`src/rtl/cci_txn_tracker.sv`:
```
// CCI transaction tracker: snoops request/response channels, tracks outstanding
// mdata tags per channel, accumulates latency statistics and raises sticky
// protocol-anomaly flags (duplicate tag, orphan response, timeout).
module cci_txn_tracker #(
  parameter int unsigned NUM_CH         = 2,
  parameter int unsigned TAG_WIDTH      = 5,
  parameter int unsigned TS_WIDTH       = 16,
  parameter int unsigned TIMEOUT_CYCLES = 4096,
  parameter int unsigned CNT_WIDTH      = 32
) (
  input  logic                              clk,
  input  logic                              sys_reset,
  input  logic                              enable,
  input  logic                              clear,
  input  logic [NUM_CH-1:0]                 req_valid,
  input  logic [NUM_CH*TAG_WIDTH-1:0]       req_tag,
  input  logic [NUM_CH-1:0]                 rsp_valid,
  input  logic [NUM_CH*TAG_WIDTH-1:0]       rsp_tag,
  output logic [NUM_CH*(TAG_WIDTH+1)-1:0]   outstanding,
  output logic [NUM_CH*CNT_WIDTH-1:0]       req_count,
  output logic [NUM_CH*CNT_WIDTH-1:0]       rsp_count,
  output logic [NUM_CH*CNT_WIDTH-1:0]       lat_sum,
  output logic [NUM_CH*TS_WIDTH-1:0]        lat_max,
  output logic [NUM_CH-1:0]                 err_dup,
  output logic [NUM_CH-1:0]                 err_orphan,
  output logic [NUM_CH-1:0]                 err_timeout,
  output logic [NUM_CH*TAG_WIDTH-1:0]       first_err_tag
);

  localparam int unsigned NSLOT = 1 << TAG_WIDTH;
  // Latency sum is formed one bit wider than the wider operand to catch overflow.
  localparam int unsigned SW    = ((CNT_WIDTH > TS_WIDTH) ? CNT_WIDTH : TS_WIDTH) + 1;
  localparam logic [TS_WIDTH-1:0]  TO_TS    = TS_WIDTH'(TIMEOUT_CYCLES);
  localparam logic [CNT_WIDTH-1:0] CNT_MAX  = '1;
  localparam logic [SW-1:0]        SUM_MAX  = {{(SW-CNT_WIDTH){1'b0}}, {CNT_WIDTH{1'b1}}};

  logic [TS_WIDTH-1:0] r_now;

  // Free-running timestamp, cleared only by reset.
  always_ff @(posedge clk or posedge sys_reset) begin
    if (sys_reset) r_now <= '0;
    else           r_now <= r_now + 1'b1;
  end

  for (genvar g = 0; g < NUM_CH; g++) begin : g_ch
    logic [NSLOT-1:0]     r_pending;
    logic [TS_WIDTH-1:0]  r_ts [NSLOT];
    logic [TAG_WIDTH-1:0] r_scan;
    logic                 r_fe_cap;
    logic [TAG_WIDTH-1:0] r_fe_tag;
    logic [TAG_WIDTH:0]   r_out;
    logic [CNT_WIDTH-1:0] r_req_cnt;
    logic [CNT_WIDTH-1:0] r_rsp_cnt;
    logic [CNT_WIDTH-1:0] r_lat_sum;
    logic [TS_WIDTH-1:0]  r_lat_max;
    logic                 r_err_dup;
    logic                 r_err_orp;
    logic                 r_err_to;

    logic [TAG_WIDTH-1:0] w_rt;
    logic [TAG_WIDTH-1:0] w_qt;
    logic                 w_rsp_hit;
    logic                 w_orphan;
    logic                 w_req;
    logic                 w_req_pend;
    logic                 w_dup;
    logic                 w_req_acc;
    logic [TS_WIDTH-1:0]  w_lat;
    logic [SW-1:0]        w_sum;
    logic                 w_scan_rsp;
    logic                 w_scan_req;
    logic                 w_scan_pend;
    logic [TS_WIDTH-1:0]  w_scan_ts;
    logic [TS_WIDTH-1:0]  w_age;
    logic                 w_to;
    logic                 w_any_err;
    logic [TAG_WIDTH-1:0] w_err_tag;

    // Decode this cycle's events in order: response, then request, then scan.
    always_comb begin
      w_rt       = rsp_tag[g*TAG_WIDTH +: TAG_WIDTH];
      w_qt       = req_tag[g*TAG_WIDTH +: TAG_WIDTH];
      w_rsp_hit  = enable & rsp_valid[g] & r_pending[w_rt];
      w_orphan   = enable & rsp_valid[g] & ~r_pending[w_rt];
      w_req      = enable & req_valid[g];
      // A same-cycle matched response frees the slot for legal reuse.
      w_req_pend = r_pending[w_qt] & ~(w_rsp_hit & (w_rt == w_qt));
      w_dup      = w_req & w_req_pend;
      w_req_acc  = w_req & ~w_req_pend;
      w_lat      = r_now - r_ts[w_rt];
      w_sum      = {{(SW-CNT_WIDTH){1'b0}}, r_lat_sum} + {{(SW-TS_WIDTH){1'b0}}, w_lat};
      // Scan sees the slot as it stands after this cycle's response and request.
      w_scan_rsp  = w_rsp_hit & (w_rt == r_scan);
      w_scan_req  = w_req_acc & (w_qt == r_scan);
      w_scan_pend = (r_pending[r_scan] & ~w_scan_rsp) | w_scan_req;
      w_scan_ts   = w_scan_req ? r_now : r_ts[r_scan];
      w_age       = r_now - w_scan_ts;
      w_to        = enable & w_scan_pend & (w_age >= TO_TS);
      w_any_err   = w_orphan | w_dup | w_to;
      w_err_tag   = w_orphan ? w_rt : (w_dup ? w_qt : r_scan);
    end

    // Issue timestamps; only read while the slot is pending, so no reset needed.
    always_ff @(posedge clk) begin
      if (w_req_acc) r_ts[w_qt] <= r_now;
    end

    // Outstanding-tag tracking and scan pointer; untouched by clear.
    always_ff @(posedge clk or posedge sys_reset) begin
      if (sys_reset) begin
        r_pending <= '0;
        r_scan    <= '0;
        r_out     <= '0;
      end else begin
        if (w_rsp_hit) r_pending[w_rt] <= 1'b0;
        if (w_req_acc) r_pending[w_qt] <= 1'b1;
        if (enable)    r_scan <= r_scan + 1'b1;
        case ({w_req_acc, w_rsp_hit})
          2'b10:   r_out <= r_out + 1'b1;
          2'b01:   r_out <= r_out - 1'b1;
          default: r_out <= r_out;
        endcase
      end
    end

    // Statistics and sticky errors; clear wins over same-cycle events.
    always_ff @(posedge clk or posedge sys_reset) begin
      if (sys_reset) begin
        r_req_cnt <= '0;
        r_rsp_cnt <= '0;
        r_lat_sum <= '0;
        r_lat_max <= '0;
        r_err_dup <= 1'b0;
        r_err_orp <= 1'b0;
        r_err_to  <= 1'b0;
        r_fe_cap  <= 1'b0;
        r_fe_tag  <= '0;
      end else if (clear) begin
        r_req_cnt <= '0;
        r_rsp_cnt <= '0;
        r_lat_sum <= '0;
        r_lat_max <= '0;
        r_err_dup <= 1'b0;
        r_err_orp <= 1'b0;
        r_err_to  <= 1'b0;
        r_fe_cap  <= 1'b0;
        r_fe_tag  <= '0;
      end else begin
        if (w_req && (r_req_cnt != CNT_MAX)) r_req_cnt <= r_req_cnt + 1'b1;
        if (w_rsp_hit) begin
          if (r_rsp_cnt != CNT_MAX) r_rsp_cnt <= r_rsp_cnt + 1'b1;
          if (w_sum > SUM_MAX) r_lat_sum <= CNT_MAX;
          else                 r_lat_sum <= w_sum[CNT_WIDTH-1:0];
          if (w_lat > r_lat_max) r_lat_max <= w_lat;
        end
        if (w_orphan) r_err_orp <= 1'b1;
        if (w_dup)    r_err_dup <= 1'b1;
        if (w_to)     r_err_to  <= 1'b1;
        if (w_any_err && !r_fe_cap) begin
          r_fe_cap <= 1'b1;
          r_fe_tag <= w_err_tag;
        end
      end
    end

    assign outstanding[g*(TAG_WIDTH+1) +: TAG_WIDTH+1] = r_out;
    assign req_count[g*CNT_WIDTH +: CNT_WIDTH]         = r_req_cnt;
    assign rsp_count[g*CNT_WIDTH +: CNT_WIDTH]         = r_rsp_cnt;
    assign lat_sum[g*CNT_WIDTH +: CNT_WIDTH]           = r_lat_sum;
    assign lat_max[g*TS_WIDTH +: TS_WIDTH]             = r_lat_max;
    assign err_dup[g]                                  = r_err_dup;
    assign err_orphan[g]                               = r_err_orp;
    assign err_timeout[g]                              = r_err_to;
    assign first_err_tag[g*TAG_WIDTH +: TAG_WIDTH]     = r_fe_tag;
  end

endmodule
```
`config.mk`:
```
export PLATFORM = asap7
export DESIGN_NAME = cci_txn_tracker
export DESIGN_NICKNAME = d
export VERILOG_FILES = /design/src/rtl/cci_txn_tracker.sv
export SDC_FILE = /design/constraint.sdc
export NUM_CORES = 2
export LEC_CHECK = 0
export BUFFER_PORTS_ARGS = -buffer_cell BUFx2_ASAP7_75t_R
export CORE_MARGIN = 0.5
export CORE_UTILIZATION = 33
export CORNER = WC
export CTS_CLUSTER_SIZE = 20
export DETAILED_ROUTE_END_ITERATION = 10
export SYNTH_ARGS = -nofsm -noshare
export SYNTH_HDL_FRONTEND = slang
export SYNTH_SLANG_ARGS = --single-unit
```
`constraint.sdc`:
```
# times in ps, capacitances in fF
create_clock -name clk -period 3500 [get_ports clk]
set_input_delay 350 -clock clk [delete_from_list [all_inputs] [get_ports clk]]
set_output_delay 350 -clock clk [all_outputs]
set_load 0.5 [all_outputs]
```
[Yosys cells after proc, flatten, opt, wreduce, memory -nomap -nowiden]
Memories as Yosys holds them, arrays and structs flattened.
Cells that the tools add are included.
Storage, ports and cells
  bits of input ports: 28
  memories: 2
  bits in writable memories: 1024
  flip-flop bits (word level): 344
Operators by class
  mux-type cells: 78
  magnitude comparators: 16
  equality and inequality tests: 14
  bitwise operators: 46
  reductions and logical operators: 32
  add/subtract/negate cells: 17
Memory list
  g_ch[0].r_ts: depth 32, bits a word 16, read ports 2, clocked after memory_dff 0, write ports 1, line 47  | logic [TS_WIDTH-1:0] r_ts [NSLOT];
  g_ch[1].r_ts: depth 32, bits a word 16, read ports 2, clocked after memory_dff 0, write ports 1, line 47
Operators by type and width (number)
  32-bit 2-to-1 mux: 20
  32-bit by 1-bit adder with 32-bit output, second input constant: 4
  16-bit 2-to-1 mux: 8
  32-bit inequality test, second input constant: 4
  32-bit by 16-bit adder with 33-bit output: 2
  33-bit by 32-bit > comparator with 1-bit output, second input constant: 2
  32-bit bitwise AND: 2
  32-bit inverter: 2
  32-bit bitwise OR: 2
  16-bit subtractor: 4
  5-bit 2-to-1 mux: 8
  5-bit by 6-bit less-than comparator with 1-bit output, second input constant: 6
  2-bit nonzero test: 18
  16-bit by 13-bit greater-or-equal comparator with 1-bit output, second input constant: 2
  16-bit > comparator: 2
  1-bit binary-select mux with 5-bit select: 6
  5-bit equality test: 6
  1-bit 2-to-1 mux: 30
  1-bit bitwise AND: 26
  6-bit case mux with 2 select lines: 2
  1-bit demux with 5-bit select: 4
  5-bit by 1-bit greater-or-equal comparator with 1-bit output, second input constant: 4
  16-bit by 1-bit adder with 16-bit output, second input constant: 1
  6-bit by 1-bit adder with 6-bit output, second input constant: 2
  9 further kinds: 36

[Longest topological paths before layout]
  depth after elaboration: 17
  depth in mapped cells: 28
  depth with buffers taken out: 22

[Worst setup path after synthesis]
OpenSTA, ideal clock, no wires.
  path type: input to register
  start: input port rsp_tag[1]
  end: register g_ch[0].r_lat_sum[7]
  stages on the path: 28
  setup slack: 1896.0 ps
  data arrival time: 1593.1 ps
  required time: 3489.1 ps
  path buffers: 6
  cell sequence: BUFx12f INVx5 BUFx3 BUFx2 OAI21x1 AOI22x1 AND4x1 AND2x2 NOR2x1 FAx1 FAx1 INVx1 FAx1 FAx1 INVx1 MAJx2 MAJx2 AO221x1 AO221x1 AO211x2 AOI211x1 OA21x2 BUFx6f AO21x2 BUFx3 OR3x1 OA211x2 BUFx3
Between the ends
  word-level cells in the longest chain between the ends: 7
  elaborated cells on any way between the ends: 11
Ends and longest elaborated chain
  start, declared: line 18  | input logic [NUM_CH*TAG_WIDTH-1:0] rsp_tag,
  memory read 32 x 16 bit
  16-bit subtractor: line 90  | w_lat = r_now - r_ts[w_rt];
  32-bit by 16-bit adder with 33-bit output: line 91  | w_sum = {{(SW-CNT_WIDTH){1'b0}}, r_lat_sum} + {{(SW-TS_WIDTH){1'b0}}, w_lat};
  33-bit by 32-bit > comparator with 1-bit output: line 152  | if (w_sum > SUM_MAX) r_lat_sum <= CNT_MAX;
  32-bit 2-to-1 mux: line 152
  32-bit 2-to-1 mux: line 150  | if (w_rsp_hit) begin
  32-bit 2-to-1 mux: line 138  | end else if (clear) begin
  end signal, assigned: line 153  | else r_lat_sum <= w_sum[CNT_WIDTH-1:0];
  end, declared: line 54  | logic [CNT_WIDTH-1:0] r_lat_sum;
Parallel ways exist; a longest one is shown, timed or not. The select of a mux whose other input is x is not followed.
A chain may end at the register's enable or synchronous reset.

[Worst setup path in the final report]
  start: input port rsp_tag[6]
  end: register g_ch[1].r_lat_sum[22]
Between the ends
  word-level cells in the longest chain between the ends: 7
  elaborated cells on any way between the ends: 11
Ends and longest elaborated chain (line)
  memory read 32 x 16 bit
  16-bit subtractor: 90
  32-bit by 16-bit adder with 33-bit output: 91
  33-bit by 32-bit > comparator with 1-bit output: 152
  32-bit 2-to-1 mux: 152
  32-bit 2-to-1 mux: 150
  32-bit 2-to-1 mux: 138
  end signal, assigned: 153
  end, declared: 54
Parallel ways exist; a longest one is shown, timed or not. The select of a mux whose other input is x is not followed.

==> run summary <==
outcome - complete, no violations
R2R Path End - g_ch[1].r_lat_sum[22]
setup TNS - 0 ps
number of fill cells - 18.0k
YS warnings - 1
die area - 3960 µm²
Synth area leaders - DFFHQNx1 24%, NAND2x1 11%, DFFASRHQNx1 10%, OA211x2 9.0%, OA21x2 8.7%
max-slew violations - 0
CP max stage delay - 158 ps
Tcrit/Tclk final - 0.579
Mapped Avg Cell Area - 0.121 µm²
kind of critical path - input port to flip-flop
Max Fclk - 493 MHz
1st-pass router iterations - 5
worst endpoint required time - 3621 ps
Max Clock Skew - 19.2 ps
post-route insts no fill - 11.2k
Post-DRT Antenna Nets - 0
DP Cell Count - 11.1k
Yosys top cell area share - 0.236
post-synthesis cell count - 10.5k
Worst-Margin Slew - 310 ps
Sink Count - 1368
Synth area leader - DFFHQNx1
H-tree depth - 3
Die H - 62.9 µm
Seq/Total Area, Yosys - 0.339
Post-CTS Hold Fix Bufs - 0
gp weighted congestion - 0.602
# DRC - 0
vias per cell - 8.94
cts bufs inserted - 81
worst setup margin - 1474 ps
total core area - 3820 µm²
HP Class - flip-flop to flip-flop
Hold Vio Cnt, Final - 0
CP Capture Type - flip-flop
Crit path depth - 23
Synth Flop Type - DFFHQNx1
FF-to-FF setup slack - 1973 ps
Clock Tree Root - BUFx16f
Register-to-Register Path Depth - 18
Leak - 15500 nW
Final Net Count - 10.5k
total track usage - 0.114
num rows - 229
asr flop ratio synth - 0.251
cell with the most instances after synthesis - NAND2x1
Post-Syn Area - 1260 µm²
post-synth cell types - 50
main combinational cell family by area after synthesis - compound AO/OA/AOI/OAI gates
clock tree buffer depth - 3
total number of vias - 100k
grt total ovfl - 0
Layout Utilization - 0.343
XOR/XNOR Fraction of Synth Area - 0.0273
synthesis-to-layout area growth - 3.70%
RR Startpoint - r_now[0]
post-DR wirelength/cell - 3.52 µm
io pins - 280
setup violators final - 0
crit path to - g_ch[1].r_lat_sum[22]
Iter 0 DRT Violations - 2513
critical path startpoint category - input port
synth cell count leaders - 1556 x NAND2x1, 1076 x OA21x2, 1068 x INVx1
worst vdd ir - 0.529 mV
Initial Util - 0.331
proportion of layout cells with a drive suffix above 1 - 0.319
post-synthesis simple-gate area fraction - 0.233
post-layout minimum cycle time - 2026 ps
adder-cell area share of the yosys netlist - 0.00702
Antenna Cells - 0
setup bufs post-CTS - 0
number of global-route vias before repair - 81.4k
top cell family by delay on the critical path - buffers and inverters
insertion delay to the later sink of the worst-skew pair - 146 ps
worst path bufs/invs - 6
setup slack at placement - 1382 ps
CP Max Fanout - 76
Arr. time, crit path - 2147 ps
CTS tree - done
global-route wire length before repair - 55000 µm
Slew headroom - 0.0299
crit path cell chain - BUFx8 -> BUFx5 -> BUFx3 -> BUFx5 -> BUFx2 -> BUFx5 -> NAND2x1 -> OA211x2 -> OA21x2 -> OR4x1 -> OA21x2 -> OR4x1 -> OR3x1 -> AND4x1 -> OA211x2 -> NAND2x1 -> NAND2x1 -> OR3x1 -> AND4x1 -> AO32x1 -> NAND2x1 -> AND2x2 -> AOI221x1
clock-pin transition on the worst setup and hold timing paths - 24 ps
Critical path origin - rsp_tag[6]
max cap viols - 0
Power Density - 1110 nW/µm²
Routed WL - 39400 µm
RSZ-0062 raised after global routing - no
post-cts sizing count - 0
maximum number of pins on one net before global-route repair - 96
Crit path top cell by count - NAND2x1
WHS Path Cells - 1
Compound-Gate Fraction of Synth Area - 0.298
Crit-path slowest cell - BUFx2
register bit count reported by yosys - 1368
Post-DP HPWL - 26400 µm
port bufs - 279
Die Wd - 62.9 µm
-- flip-flops by register name (all words and copies together) (netlist names) --
| signal | cells |
|---|---|
| g_ch.r_lat_max | 32 |
| g_ch.r_err_to | 2 |
| g_ch.r_scan | 10 |
| g_ch.r_err_orp | 2 |
| g_ch.r_fe_cap | 2 |
| g_ch.r_out | 12 |
| g_ch.r_ts | 1024 |
| g_ch.r_lat_sum | 64 |
| g_ch.r_fe_tag | 10 |
| g_ch.r_req_cnt | 64 |
| g_ch.r_err_dup | 2 |
| r_now | 16 |
| g_ch.r_rsp_cnt | 64 |
| g_ch.r_pending | 64 |
-- metal layers --
metal / global-route usage / routed length [µm]
M2: 0.283 / 14900
M3: 0.231 / 18900
M4: 0.0273 / 4980
M5: 0.0135 / 662
M6: 0.000172 / 8
M7: 0.000263 / 9
-- cell families (layout without fill, tap and decap cells) --
logic type / after synthesis / after routing
XOR/XNOR: 215 / 215
flip-flops: 1368 / 1368
buffers and inverters: 2043 / 1725
adder cells (fa/ha/maj): 61 / 61
AO/OA/AOI/OAI: 3507 / 3507
other: 1 / 344
AND/OR/NAND/NOR: 3295 / 3295
-- worst min path at each step --
stage / from / to / slack, ps
after floorplan: r_now[0] / r_now[0] / 67
after global placement: g_ch[0].r_ts[3][5] / g_ch[0].r_ts[3][5] / 78
after detailed placement: g_ch[0].r_ts[15][4] / g_ch[0].r_ts[15][4] / 78
after CTS: g_ch[1].r_ts[17][13] / g_ch[1].r_ts[17][13] / 79
after global routing: g_ch[1].r_ts[9][5] / g_ch[1].r_ts[9][5] / 80
final: g_ch[0].r_ts[19][4] / g_ch[0].r_ts[19][4] / 78
-- through the flow --
step | total power (W) | hold slack (ps) | cell area, µm²
final | 0.00146 | 77.8 | 1310
after global routing | 0.00149 | 80.2 | 1310
after CTS | 0.00145 | 78.7 | 1310
after detailed placement | 0.00112 | 78.3 | 1270
after global placement | 0.00112 | 77.6 | 1270
after floorplan | 0.00103 | 66.9 | 1280
-- layout by cell type (no fill, tap or decap), types with 10 or more instances in the layout --
cell type and instances:
AND2x2 177, AND3x1 521, AND4x1 50, AND5x1 12
AO211x2 10, AO21x1 823, AO221x1 17, AO22x1 14
AO32x1 80, AOI211x1 23, AOI21x1 296, AOI221x1 14
AOI22x1 32, BUFx2 431, BUFx24 83, BUFx3 39
BUFx5 56, BUFx6f 14, DFFASRHQNx1 344, DFFHQNx1 1024
FAx1 12, INVx1 1044, INVx3 21, MAJx2 49
NAND2x1 1556, NAND3x1 10, NOR2x1 233, NOR3x1 20
OA211x2 974, OA21x2 1076, OA31x2 10, OAI21x1 105
OR2x2 137, OR3x1 433, OR4x1 113, OR5x1 31
TIEHIx1 344, XNOR2x2 171, XOR2x2 42
-- report_power, final --
group          leakage (nW)  total, W  switching, W  internal (W)
sequential             3840  0.000466     0.0000436      0.000418
clock                   906  0.000339      0.000136      0.000201
combinational         10700  0.000652      0.000323      0.000318
total                 15500   0.00146      0.000503      0.000938
-- area by class of cell --
class / instances / area (µm²) / area share
Inverter: 1071 / 47.7 / 0.0364
Tap cell: 689 / 20.1 / 0.0153
Multi-Input combinational cell: 7078 / 715 / 0.545
Clock buffer: 120 / 39.9 / 0.0304
Clock inverter: 14 / 2.13 / 0.00162
Tie cell: 344 / 15.0 / 0.0115
Timing Repair Buffer: 520 / 42.8 / 0.0326
Sequential cell: 1368 / 429 / 0.327
Power figures use the tool's default switching activity.
